[config.mk]
export PLATFORM = asap7
export DESIGN_NAME = ram_sdp_clr_flat
export DESIGN_NICKNAME = d
export VERILOG_FILES = /design/src/rtl/ram_sdp_clr_pkg.sv /design/src/rtl/ram_sdp_clr_if.sv /design/src/rtl/ram_sdp_clr_core.sv /design/src/rtl/ram_sdp_clr.sv /design/src/flat_wrapper.sv
export SDC_FILE = /design/constraint.sdc
export NUM_CORES = 1
export LEC_CHECK = 0
export BUFFER_PORTS_ARGS = -buffer_cell BUFx2_ASAP7_75t_R
export CORE_ASPECT_RATIO = 2
export CORE_MARGIN = 2
export CORE_UTILIZATION = 55
export CORNER = TC
export DETAILED_ROUTE_END_ITERATION = 8
export GPL_ROUTABILITY_DRIVEN = 0
export GPL_TIMING_DRIVEN = 0
export PLACE_DENSITY = 0.86
export SLEW_MARGIN = 25
export SYNTH_ARGS = -nofsm -noshare
export SYNTH_HDL_FRONTEND = slang
export SYNTH_HIERARCHICAL = 1
export SYNTH_MINIMUM_KEEP_SIZE = 0
export SYNTH_SLANG_ARGS = --single-unit
[constraint.sdc]
# times in ps, capacitances in fF
create_clock -name clk -period 316 [get_ports clk]
set_input_delay 63.2 -clock clk [delete_from_list [all_inputs] [get_ports clk]]
set_output_delay 63.2 -clock clk [all_outputs]
set_load 0.5 [all_outputs]
[src/rtl/ram_sdp_clr_pkg.sv]
// Shared types and helpers for the clearable simple-dual-port RAM.
package ram_pkg;

  typedef enum logic {ST_CLEAR, ST_IDLE} state_t;

  localparam int BYTE_W     = 8;
  localparam int RD_LAT_MIN = 1;
  localparam int RD_LAT_MAX = 2;

  function automatic int be_count(input int data_w);
    return data_w / BYTE_W;
  endfunction

  function automatic bit rd_lat_legal(input int rd_lat);
    return (rd_lat >= RD_LAT_MIN) && (rd_lat <= RD_LAT_MAX);
  endfunction

  function automatic bit data_w_legal(input int data_w);
    return (data_w > 0) && ((data_w % BYTE_W) == 0);
  endfunction

endpackage

[src/rtl/ram_sdp_clr_if.sv]
// Access bus of ram_sdp_clr: write port, read port and clear control.
interface ram_sdp_clr_if
  import ram_pkg::*;
#(
  parameter int DATA_W = 8,
  parameter int ADDR_W = 4
);
  localparam int BE_W = be_count(DATA_W);

  logic              clr_start;
  logic              busy;
  logic              wr_en;
  logic [ADDR_W-1:0] wr_addr;
  logic [DATA_W-1:0] wr_data;
  logic [BE_W-1:0]   wr_be;
  logic              rd_en;
  logic [ADDR_W-1:0] rd_addr;
  logic [DATA_W-1:0] rd_data;
  logic              rd_valid;
  logic              req_drop;

  modport master (
    output clr_start, wr_en, wr_addr, wr_data, wr_be, rd_en, rd_addr,
    input  busy, rd_data, rd_valid, req_drop
  );

  modport slave (
    input  clr_start, wr_en, wr_addr, wr_data, wr_be, rd_en, rd_addr,
    output busy, rd_data, rd_valid, req_drop
  );

endinterface

[src/rtl/ram_sdp_clr_core.sv]
// Block-RAM storage: byte-enabled write port, registered read port, collision mux.
module ram_sdp_core
  import ram_pkg::*;
#(
  parameter int DATA_W   = 8,
  parameter int ADDR_W   = 4,
  parameter int WR_FIRST = 0
) (
  input  logic                      clk,
  input  logic                      rst,
  input  logic                      we,
  input  logic [ADDR_W-1:0]         waddr,
  input  logic [DATA_W-1:0]         wdata,
  input  logic [be_count(DATA_W)-1:0] wbe,
  input  logic                      re,
  input  logic [ADDR_W-1:0]         raddr,
  output logic [DATA_W-1:0]         rdata
);
  localparam int DEPTH = 2 ** ADDR_W;
  localparam int BE_W  = be_count(DATA_W);

  logic [DATA_W-1:0] mem [DEPTH];
  logic [DATA_W-1:0] rd_word;
  logic [DATA_W-1:0] rdata_reg;

  always_ff @(posedge clk) begin
    if (we) begin
      for (int b = 0; b < BE_W; b++) begin
        if (wbe[b]) mem[waddr][b*BYTE_W +: BYTE_W] <= wdata[b*BYTE_W +: BYTE_W];
      end
    end
  end

  generate
    if (WR_FIRST != 0) begin : g_wr_first
      // Forward only the bytes being written this cycle; others come from the array.
      logic [DATA_W-1:0] merged;
      for (genvar gi = 0; gi < BE_W; gi++) begin : g_byte
        assign merged[gi*BYTE_W +: BYTE_W] = (we && wbe[gi] && (waddr == raddr))
                                           ? wdata[gi*BYTE_W +: BYTE_W]
                                           : mem[raddr][gi*BYTE_W +: BYTE_W];
      end
      assign rd_word = merged;
    end else begin : g_rd_first
      assign rd_word = mem[raddr];
    end
  endgenerate

  always_ff @(posedge clk) begin
    if (rst)     rdata_reg <= '0;
    else if (re) rdata_reg <= rd_word;
  end

  assign rdata = rdata_reg;

endmodule

[src/rtl/ram_sdp_clr.sv]
// Simple-dual-port RAM with a sweeping clear engine, busy arbitration and 1/2-cycle reads.
module ram_sdp_clr
  import ram_pkg::*;
#(
  parameter int              DATA_W   = 8,
  parameter int              ADDR_W   = 4,
  parameter int              RD_LAT   = 1,
  parameter int              WR_FIRST = 0,
  parameter logic [DATA_W-1:0] CLR_VAL = '0
) (
  input  logic          clk,
  input  logic          rst,
  ram_sdp_clr_if.slave  bus
);
  localparam int BE_W = be_count(DATA_W);

  if (!data_w_legal(DATA_W)) begin : g_bad_data_w
    $error("ram_sdp_clr: DATA_W must be a positive multiple of 8");
  end
  if (!rd_lat_legal(RD_LAT)) begin : g_bad_rd_lat
    $error("ram_sdp_clr: RD_LAT must be 1 or 2");
  end

  state_t            state_reg;
  logic [ADDR_W-1:0] clr_addr_reg;
  logic              busy_reg;
  logic              rd_v1_reg;
  logic              req_drop_reg;

  logic              wr_acc, rd_acc, clearing;
  logic              core_we;
  logic [ADDR_W-1:0] core_waddr;
  logic [DATA_W-1:0] core_wdata;
  logic [BE_W-1:0]   core_wbe;
  logic [DATA_W-1:0] core_rdata;

  always_ff @(posedge clk) begin
    if (rst) begin
      state_reg    <= ST_CLEAR;
      clr_addr_reg <= '0;
      busy_reg     <= 1'b1;
    end else begin
      case (state_reg)
        ST_CLEAR: begin
          clr_addr_reg <= clr_addr_reg + 1'b1;
          if (clr_addr_reg == '1) begin
            state_reg <= ST_IDLE;
            busy_reg  <= 1'b0;
          end
        end
        ST_IDLE: begin
          if (bus.clr_start) begin
            state_reg    <= ST_CLEAR;
            clr_addr_reg <= '0;
            busy_reg     <= 1'b1;
          end
        end
        default: begin
          state_reg <= ST_CLEAR;
          busy_reg  <= 1'b1;
        end
      endcase
    end
  end

  // The clear engine owns the write port whenever it is sweeping.
  assign clearing   = (state_reg == ST_CLEAR);
  assign wr_acc     = bus.wr_en & ~busy_reg & ~rst;
  assign rd_acc     = bus.rd_en & ~busy_reg & ~rst;
  assign core_we    = ~rst & (clearing | wr_acc);
  assign core_waddr = clearing ? clr_addr_reg : bus.wr_addr;
  assign core_wdata = clearing ? CLR_VAL : bus.wr_data;
  assign core_wbe   = clearing ? {BE_W{1'b1}} : bus.wr_be;

  ram_sdp_core #(
    .DATA_W   (DATA_W),
    .ADDR_W   (ADDR_W),
    .WR_FIRST (WR_FIRST)
  ) u_core (
    .clk   (clk),
    .rst   (rst),
    .we    (core_we),
    .waddr (core_waddr),
    .wdata (core_wdata),
    .wbe   (core_wbe),
    .re    (rd_acc),
    .raddr (bus.rd_addr),
    .rdata (core_rdata)
  );

  always_ff @(posedge clk) begin
    if (rst) begin
      rd_v1_reg    <= 1'b0;
      req_drop_reg <= 1'b0;
    end else begin
      rd_v1_reg    <= rd_acc;
      req_drop_reg <= busy_reg & (bus.wr_en | bus.rd_en);
    end
  end

  generate
    if (RD_LAT == 2) begin : g_lat2
      logic [DATA_W-1:0] rd_data_reg;
      logic              rd_valid_reg;
      always_ff @(posedge clk) begin
        if (rst) begin
          rd_data_reg  <= '0;
          rd_valid_reg <= 1'b0;
        end else begin
          rd_valid_reg <= rd_v1_reg;
          if (rd_v1_reg) rd_data_reg <= core_rdata;
        end
      end
      assign bus.rd_data  = rd_data_reg;
      assign bus.rd_valid = rd_valid_reg;
    end else begin : g_lat1
      assign bus.rd_data  = core_rdata;
      assign bus.rd_valid = rd_v1_reg;
    end
  endgenerate

  assign bus.busy     = busy_reg;
  assign bus.req_drop = req_drop_reg;

endmodule

[src/flat_wrapper.sv]
// flat-port wrapper written by rule: the top's interface ports become plain ports
module ram_sdp_clr_flat import ram_pkg::*;
#(
  parameter int              DATA_W   = 8,
  parameter int              ADDR_W   = 4,
  parameter int              RD_LAT   = 1,
  parameter int              WR_FIRST = 0,
  parameter logic [DATA_W-1:0] CLR_VAL = '0
)
  (clk, rst, bus_clr_start, bus_wr_en, bus_wr_addr, bus_wr_data, bus_wr_be, bus_rd_en, bus_rd_addr, bus_busy, bus_rd_data, bus_rd_valid, bus_req_drop);
  ram_sdp_clr_if #(.DATA_W(DATA_W), .ADDR_W(ADDR_W)) bus_i ();
  input  logic clk;
  input  logic rst;
  input wire logic [$bits(bus_i.clr_start)-1:0] bus_clr_start;
  input wire logic [$bits(bus_i.wr_en)-1:0] bus_wr_en;
  input wire logic [$bits(bus_i.wr_addr)-1:0] bus_wr_addr;
  input wire logic [$bits(bus_i.wr_data)-1:0] bus_wr_data;
  input wire logic [$bits(bus_i.wr_be)-1:0] bus_wr_be;
  input wire logic [$bits(bus_i.rd_en)-1:0] bus_rd_en;
  input wire logic [$bits(bus_i.rd_addr)-1:0] bus_rd_addr;
  output wire logic [$bits(bus_i.busy)-1:0] bus_busy;
  output wire logic [$bits(bus_i.rd_data)-1:0] bus_rd_data;
  output wire logic [$bits(bus_i.rd_valid)-1:0] bus_rd_valid;
  output wire logic [$bits(bus_i.req_drop)-1:0] bus_req_drop;
  assign bus_i.clr_start = bus_clr_start;
  assign bus_i.wr_en = bus_wr_en;
  assign bus_i.wr_addr = bus_wr_addr;
  assign bus_i.wr_data = bus_wr_data;
  assign bus_i.wr_be = bus_wr_be;
  assign bus_i.rd_en = bus_rd_en;
  assign bus_i.rd_addr = bus_rd_addr;
  assign bus_busy = bus_i.busy;
  assign bus_rd_data = bus_i.rd_data;
  assign bus_rd_valid = bus_i.rd_valid;
  assign bus_req_drop = bus_i.req_drop;
  ram_sdp_clr #(.DATA_W(DATA_W), .ADDR_W(ADDR_W), .RD_LAT(RD_LAT), .WR_FIRST(WR_FIRST), .CLR_VAL(CLR_VAL)) u_core (.clk(clk), .rst(rst), .bus(bus_i));
endmodule
==> flow_summary.toml, run 1 <==
[floorplan]
die_y_um = 23
core_um2 = 175
start_util = 0.567
io-pin-count = 33
num_rows = 69
dieArea_um2 = 311
die_x_um = 13.5

[timing]
setup_viol = 13
rsz0062_at_grt = "yes"
hold_viol_final = 0
finalCritPeriodShare = 1.02
setup_ws_ps = -4.97
fmax_mhz = 3120
report.final.slew_viol_count = 0
clock_skew_ps = 5.35
maxSlewHeadroom = 0.759
tightestPinTransition_ps = 77.0
period_needed_ps = 321
holdWs_ps = 4.29
fin_tns_setup_ps = -40.0

[worst_setup_path]
critical_path_arrival_ps = 392
end_kind = "register"
start_kind = "register"
required_ps = 387
critPathMaxFanout = 6
critPathKind = "register to register"

[clock_network]
cts_tree = "built"
clk_latency_ps = 86
clock_path_buffers = 2
clkTransAtPathRegs_ps = 15
htree_levels = 4
clock_sinks = 144
clock_tree.root_cell = "BUFx4"
cts-buffers-inserted = 17

[cells_and_area]
postLayoutCellArea_um2 = 115
syn_to_final_growth_pct = 15.7
final_cells = 980
diodes = 0
drive_gt1_frac = 0.385
largest_register_ffs = 128
layout.nets = 852

[global_routing]
grt_usage = 0.0860
grt_overflow = 0
grt_pass1_wl_um = 3330
grt_max_degree = 17
grt_pass1_vias = 6305

[routing]
viasPerCell = 7.07
wl_m4_um = 184
highest_layer = "M5"
routed_wl_um = 2220
drt_iter0_drc = 193
drt-m2-wl_um = 700
wire_per_inst_um = 2.26
wl_m3_um = 1270
firstDrtPassIters = 4
ant_nets = 0
route.detailed.drc = 0
dr_total_vias = 6926

[place]
dp.cells = 939
postPlaceCellArea_um2 = 106
dp_hpwl_um = 1600
port_buffers = 31

[logic_synthesis]
yosys_register_bits = 144
yosys_warnings = 34
synth_area_um2 = 99.3
synth_nets = 792
yosysSeqAreaShare = 0.423
synth.avg_cell_area_um2 = 0.129
yosysUniqueCellTypes = 29
netlist_instances = 770

[power_and_ir_drop]
power_density_nw_per_um2 = 14300
p_leak_nw = 115
ir_worst_vdd_v = 0.00555
p_clk_frac = 0.363
p_sw_mw = 0.393
p_seq_frac = 0.461
internal-power_mw = 1.25
p_comb_frac = 0.176
switching_share = 0.240

[job]
maxCapViolations = 0

[run_status]
status = "finished, violations left"
violations = "negative setup slack"

[worst_hold_path]
hold_path_class = "input pin to register"
==> power by group through the flow <==
stage,Combinational (mW),Clock [mW],Sequential [mW]
2_1_floorplan,0.246,0,0.764
3_3_place_gp,0.274,0,0.770
3_5_place_dp,0.277,0,0.770
4_1_cts,0.281,0.594,0.755
5_1_grt,0.299,0.612,0.761
6_report,0.288,0.595,0.757
==> layer usage <==
metal | GRT usage | vias up
M3 | 0.201 | 428
M6 | 0 | 0
M5 | 0.0272 | 0
M2 | 0.160 | 3755
M4 | 0.0230 | 57
M1 | - | 2686
M7 | 0 | -
==> kinds of logic after synthesis <==
group	after synthesis	synth area share
AOI/OAI and AO/OA	233	0.245
xor gates and xnor gates	1	0.00162
buffers and inverters	129	0.0918
DFF	144	0.423
and+or+nand+nor	263	0.239
==> what timing repair did <==
action / in CTS / in global routing
gates resized for setup: 24 / 17
hold endpoints to repair: 1 / 0
setup endpoints to repair: 113 / 99
gates cloned: 1 / 2
pin swaps: 8 / 6
hold buffers: 1 / 0
setup buffers: 12 / 6
==> cell type report <==
type,instances,area [um2]
Timing Repair inverter,1,0.0437
Fill cell,832,60.2
Clock buffer,27,5.72
Tap cell,138,4.02
Buffer,48,5.64
Multi-Input combinational cell,498,49.3
Inverter,69,3.18
Timing Repair Buffer,51,4.65
Sequential cell,144,42.0
Clock inverter,4,0.321
==> path summary, 6_finish.rpt <==
| check | start | endpoint | slack, ps | cells after the start |
|---|---|---|---|---|
| setup / recovery | u_core/state_reg | u_core/u_core/mem[4][7] | -5 | 10 |
| setup reg to reg | u_core/state_reg | u_core/u_core/mem[4][7] | -5 | 10 |
| hold / removal | rst | u_core/clr_addr_reg[2] | 4 | 2 |
| hold reg to reg | u_core/bus.busy | u_core/bus.rd_valid | 60 | 1 |
==> layout by cell type (no fill, tap or decap), drive strengths merged <==
master,count
NOR3,1
DFFHQN,144
NAND2,155
OAI21,4
XNOR2,1
NOR2,53
AO21,67
BUF,126
AOI21,11
AND3,8
AND2,16
OA21,85
OR2,2
AND4,3
OA31,1
OR5,1
OR4,16
INV,74
OA211,57
OR3,9
AO33,8
==> Yosys cell counts <==
cell type,count,share of area
NAND2x1,154,0.14
DFFHQNx1,144,0.42
OA21x2,85,0.087
AO21x1,67,0.059
INVx1,65,0.029
OA211x2,57,0.067
NOR2x1,52,0.046
BUFx3,23,0.020
BUFx2,21,0.015
OR4x1,16,0.016
AND2x2,14,0.012
AOI21x1,11,0.013
OR3x1,9,0.0079
AND3x1,8,0.0070
AO33x2,8,0.012
BUFx4f,8,0.0094
BUFx6f,5,0.0073
OAI21x1,4,0.0047
AND4x1,3,0.0031
BUFx12f,3,0.0079
INVx2,3,0.0018
AND2x4,2,0.0029
OR2x2,2,0.0018
INVx5,1,0.0010
NOR2x2,1,0.0015
NOR3x2,1,0.0029
OA31x2,1,0.0022
OR5x1,1,0.0012
XNOR2x2,1,0.0016
==> metrics by stage <==
| stage | power, mW | util | setup WS, ps |
|---|---|---|---|
| 3_5_place_dp | 1.05 | 0.604 | -50.8 |
| 3_3_place_gp | 1.04 | 0.604 | -48.1 |
| 5_1_grt | 1.67 | 0.656 | -9.07 |
| 4_1_cts | 1.63 | 0.651 | 0.613 |
| 2_1_floorplan | 1.01 | - | 2.94 |
| 6_report | 1.64 | 0.656 | -4.97 |
==> critical path, stage by stage (launching register included) <==
cell	delay, ps
DFFHQNx1	68
BUFx6f	27
AO21x1	17
AND2x4	22
NAND2x2	9
OR3x1	38
OR3x1	44
BUFx6f	27
BUFx12f	19
NAND2x2	9
OA21x2	24
(Power assumes the default switching activity.)
==> inputs of run 2 (changes only) <==
- CORE_ASPECT_RATIO: 2 -> default
- REMOVE_ABC_BUFFERS: default -> 1
==> flow_summary.toml, run 2 (synthesis results as in run 1) <==
[worst_setup_path]
end_kind = "register"
path_buf_inv = 2
rr_worst_depth = 9
cp_slowest_cell = "DFFHQNx2"
critical_path_arrival_ps = 388
cp_slowest_stage_delay_ps = 74
path_common_cell = "BUFx6f"
critPathKind = "register to register"
required_ps = 386
path_delay_family = "simple AND/OR/NAND/NOR gates"
cp_cell_sequence = "BUFx6f -> AO21x1 -> AND2x4 -> NAND2x2 -> OR3x1 -> OR3x2 -> BUFx6f -> NAND2x1 -> OA21x2"
r2r_end = "u_core/u_core/mem[0][5]"
rrSetupSlack_ps = -1
reg2reg_from = "u_core/state_reg"
start_kind = "register"
critPathMaxFanout = 5

[place]
dp_hpwl_um = 1150
pre_cts_slack_ps = -152
port_buffers = 32

[cells_and_area]
diodes = 0
largest_register_ffs = 128
final_cell_mix = "NAND2x1 (145), DFFHQNx1 (143), OA21x2 (85), AO21x1 (66), INVx1 (62)"
multi_input_area_um2 = 49.4
syn_to_final_growth_pct = 10.6
nFillCells = 805
layout.nets = 811
area.sequential_um2 = 42.0
drive_gt1_frac = 0.364
layout_commonest_cell = "NAND2x1"

[floorplan]
die_y_um = 17.4
die_x_um = 17.4
start_util = 0.563
num_rows = 49
dieArea_um2 = 304
core_um2 = 176
io-pin-count = 33

[clock_network]
htree_levels = 4
cts_tree = "built"
clock_tree.root_cell = "BUFx4"
cts-buffers-inserted = 17
clock_sinks = 144
clk_latency_ps = 84
clkTransAtPathRegs_ps = 16
clock_path_buffers = 2

[timing]
report.final.slew_viol_count = 0
maxSlewHeadroom = 0.623
finalCritPeriodShare = 1.00
period_needed_ps = 317
setup_viol = 3
holdWs_ps = 11.7
fmax_mhz = 3150
setup_ws_ps = -1.45
hold_viol_final = 0
clock_skew_ps = 4.81
tightestPinTransition_ps = 121
rsz0062_at_grt = "yes"

[routing]
viasPerCell = 7.41
wire_per_inst_um = 2.13
firstDrtPassIters = 4
dr_total_vias = 6666
drt_iter0_drc = 146
ant_nets = 0
route.detailed.drc = 0
routed_wl_um = 1920

[global_routing]
grt_max_degree = 45
grt_pass1_vias = 5887
grt_usage = 0.0759
grt_overflow = 0
grt_pass1_wl_um = 2960

[worst_hold_path]
holdPathEnd = "u_core/bus.busy"
hold_path_class = "input pin to register"
worstHoldStart = "bus_clr_start"
holdPathStages = 3

[job]
maxCapViolations = 0

[power_and_ir_drop]
power_density_nw_per_um2 = 15100
p_leak_nw = 107
ir_worst_vdd_v = 0.00527

[run_status]
violations = "negative setup slack"
status = "finished, violations left"
[run 2: changes by cell type in the layout (fill, tap and decap cells not counted), sizes merged]
cell,before,now
BUF,126,83
INV,74,76
AND4,3,4
[run 2: worst max-delay path by stage]
stage,startpoint,endpoint,slack (ps),depth (start not counted)
4_1_cts,u_core/state_reg,u_core/u_core/mem[2][7],3,9
3_3_place_gp,bus_rd_addr[1],u_core/u_core/rdata[7],-206,5
2_1_floorplan,u_core/state_reg,u_core/u_core/mem[13][0],-100,7
5_1_grt,u_core/state_reg,u_core/u_core/mem[0][2],-3,9
3_5_place_dp,u_core/state_reg,u_core/u_core/mem[13][3],-152,8
6_report,u_core/state_reg,u_core/u_core/mem[0][5],-1,9
[run 2: final cells by class]
class	instances	share of cell area
tap	98	0.0260
timing repair buffer	58	0.0542
clock buffer	25	0.0532
sequential	144	0.382
clock inverter	7	0.00531
inverter	69	0.0292
multi-input combinational	499	0.450
[run 2: repair_timing]
item | CTS | global route
setup endpoints to repair | 128 | 83
gates cloned | 2 | 1
resized for setup | 21 | 13
setup buffers | 16 | 6
hold buffers | 1 | 0
pin swaps | 9 | 4
hold endpoints to repair | 1 | 0
[run 2: through the flow]
stage | power [mW] | instances | instance area [um2] | util | TNS (ps)
3_5_place_dp | 1.03 | 842 | 99.4 | 0.563 | -11116
4_1_cts | 1.65 | 893 | 109 | 0.616 | 0
5_1_grt | 1.69 | 900 | 110 | 0.622 | -21.9
3_3_place_gp | 1.02 | 840 | 98.5 | 0.558 | -12130
2_1_floorplan | 0.989 | 710 | 93.3 | - | -5470
6_report | 1.65 | 900 | 110 | 0.622 | -2.34
[run 2: power by group]
group,total [mW],internal (mW),switching (mW)
Clock,0.624,0.402,0.222
Sequential,0.756,0.693,0.0629
Combinational,0.274,0.165,0.109
[run 2: per-layer routing]
metal / vias up / GRT usage / wire, um
M1: 2607 / - / -
M2: 3585 / 0.176 / 723
M3: 441 / 0.148 / 924
M4: 33 / 0.0259 / 237
M5: 0 / 0.0187 / 34
M6: 0 / 0 / 0
M7: - / 0 / 0
[run 2: worst min-delay path: stages]
cell,delay (ps)
BUFx2,21
AOI21x1,14
OAI21x1,10
==> inputs of run 3 (changes only) <==
- CORE_UTILIZATION: 55 -> 56
- PLACE_DENSITY: 0.86 -> 0.87
==> flow_summary.toml, run 3 (synthesis results as in run 1) <==
[worst_setup_path]
critPathKind = "register to register"
end_kind = "register"
critical_path_arrival_ps = 388
required_ps = 385
start_kind = "register"
critPathMaxFanout = 10

[cells_and_area]
final_cell_mix = "DFFHQNx1 (143), NAND2x1 (140), OA21x2 (85), AO21x1 (66), INVx1 (64)"
multi_input_area_um2 = 49.8
layout_commonest_cell = "DFFHQNx1"
area.sequential_um2 = 42.0
postLayoutCellArea_um2 = 109
syn_to_final_growth_pct = 9.99
nFillCells = 752
drive_gt1_frac = 0.372
layout.nets = 817
diodes = 0
largest_register_ffs = 128

[clock_network]
clock_path_buffers = 2
cts_tree = "built"
clkTransAtPathRegs_ps = 15
clock_sinks = 144
htree_levels = 4
clk_latency_ps = 83
clock_tree.root_cell = "BUFx4"
cts-buffers-inserted = 17

[timing]
maxSlewHeadroom = 0.645
rsz0062_at_grt = "yes"
setup_ws_ps = -3.23
fin_tns_setup_ps = -21.3
report.final.slew_viol_count = 0
fmax_mhz = 3130
setup_viol = 16
period_needed_ps = 319
tightestPinTransition_ps = 114
clock_skew_ps = 4.56
hold_viol_final = 0
finalCritPeriodShare = 1.01

[run_status]
status = "finished, violations left"
violations = "negative setup slack"

[global_routing]
grtUsagem4 = 0.0251
grt_overflow = 0
grt_max_degree = 42
grt_usage = 0.0755
grt-busiest-layer = "M2"
grt_pass1_wl_um = 2950
grt_pass1_vias = 5902
grt_use_m2 = 0.176
grt_use_m3 = 0.148

[worst_hold_path]
hold_path_class = "input pin to register"

[floorplan]
die_x_um = 17.3
core_um2 = 171
start_util = 0.579
die_y_um = 17.3
dieArea_um2 = 300
io-pin-count = 33
num_rows = 48

[power_and_ir_drop]
internal-power_mw = 1.18
p_seq_frac = 0.488
p_clk_frac = 0.332
switching_share = 0.241
p_comb_frac = 0.179
p_sw_mw = 0.374
power_density_nw_per_um2 = 14200
p_total_mw = 1.55
p_leak_nw = 105
ir_worst_vdd_v = 0.00419

[routing]
ant_nets = 0
routed_wl_um = 2020
drt_iter0_drc = 220
wire_per_inst_um = 2.24
dr_total_vias = 6857
viasPerCell = 7.59
firstDrtPassIters = 4
route.detailed.drc = 0

[place]
port_buffers = 32
postPlaceCellArea_um2 = 99.2
dp_hpwl_um = 1260
pre_cts_slack_ps = -151

[job]
maxCapViolations = 0
[run 3: through the flow]
stage,utilization,std cells,hold WS [ps]
3_3_place_gp,0.574,838,62.2
6_report,0.637,903,12.9
4_1_cts,0.620,883,10.9
3_5_place_dp,0.579,840,62.9
2_1_floorplan,-,710,57.9
5_1_grt,0.637,903,8.25
[run 3: worst paths after layout]
| path | startpoint | endpoint | slack, ps | depth (start not counted) |
|---|---|---|---|---|
| min reg2reg | u_core/bus.busy | u_core/bus.rd_valid | 65 | 1 |
| min | bus_clr_start | u_core/bus.busy | 13 | 3 |
| max | u_core/state_reg | u_core/u_core/mem[0][5] | -3 | 9 |
| max reg2reg | u_core/state_reg | u_core/u_core/mem[0][5] | -3 | 9 |
[run 3: worst max-delay path, cell delays in order, from the launching register on]
cell	delay (ps)
DFFHQNx2	74
BUFx6f	25
AO21x1	17
AND2x4	25
NAND2x2	11
OR3x2	42
OR3x2	44
BUFx6f	25
NAND2x1	14
OA21x2	23
[run 3: final cells by class]
class / instances / area share
clock inverters: 2 / 0.00134
multi-input cells: 501 / 0.456
repair inverters: 1 / 0.000534
inverters: 69 / 0.0291
clock buffers: 29 / 0.0462
flip-flops and latches: 144 / 0.385
well taps: 96 / 0.0256
repair buffers: 61 / 0.0562
[run 3: timing repair]
item | 4_1_cts | 5_1_grt
cloned | 2 | 5
resized for setup | 19 | 21
hold endpoints to repair | 1 | 0
pin swaps | 8 | 8
setup buffers | 9 | 15
setup endpoints to repair | 128 | 99
hold buffers | 1 | 0
[run 3: metal layers]
layer | share of wire | vias up | wire (um)
M7 | 0 | - | 0
M6 | 0 | 0 | 0
M5 | 0.014 | 0 | 29
M4 | 0.11 | 32 | 225
M3 | 0.50 | 465 | 1010
M2 | 0.37 | 3739 | 753
M1 | - | 2621 | -
[run 3: power groups by stage]
stage                     sequential (mW)  combinational, mW  clock, mW
after floorplan                     0.766              0.224          0
after global placement              0.770              0.252          0
after detailed placement            0.771              0.260          0
after CTS                           0.756              0.267      0.517
after global routing                0.762              0.289      0.534
final                               0.759              0.278      0.516
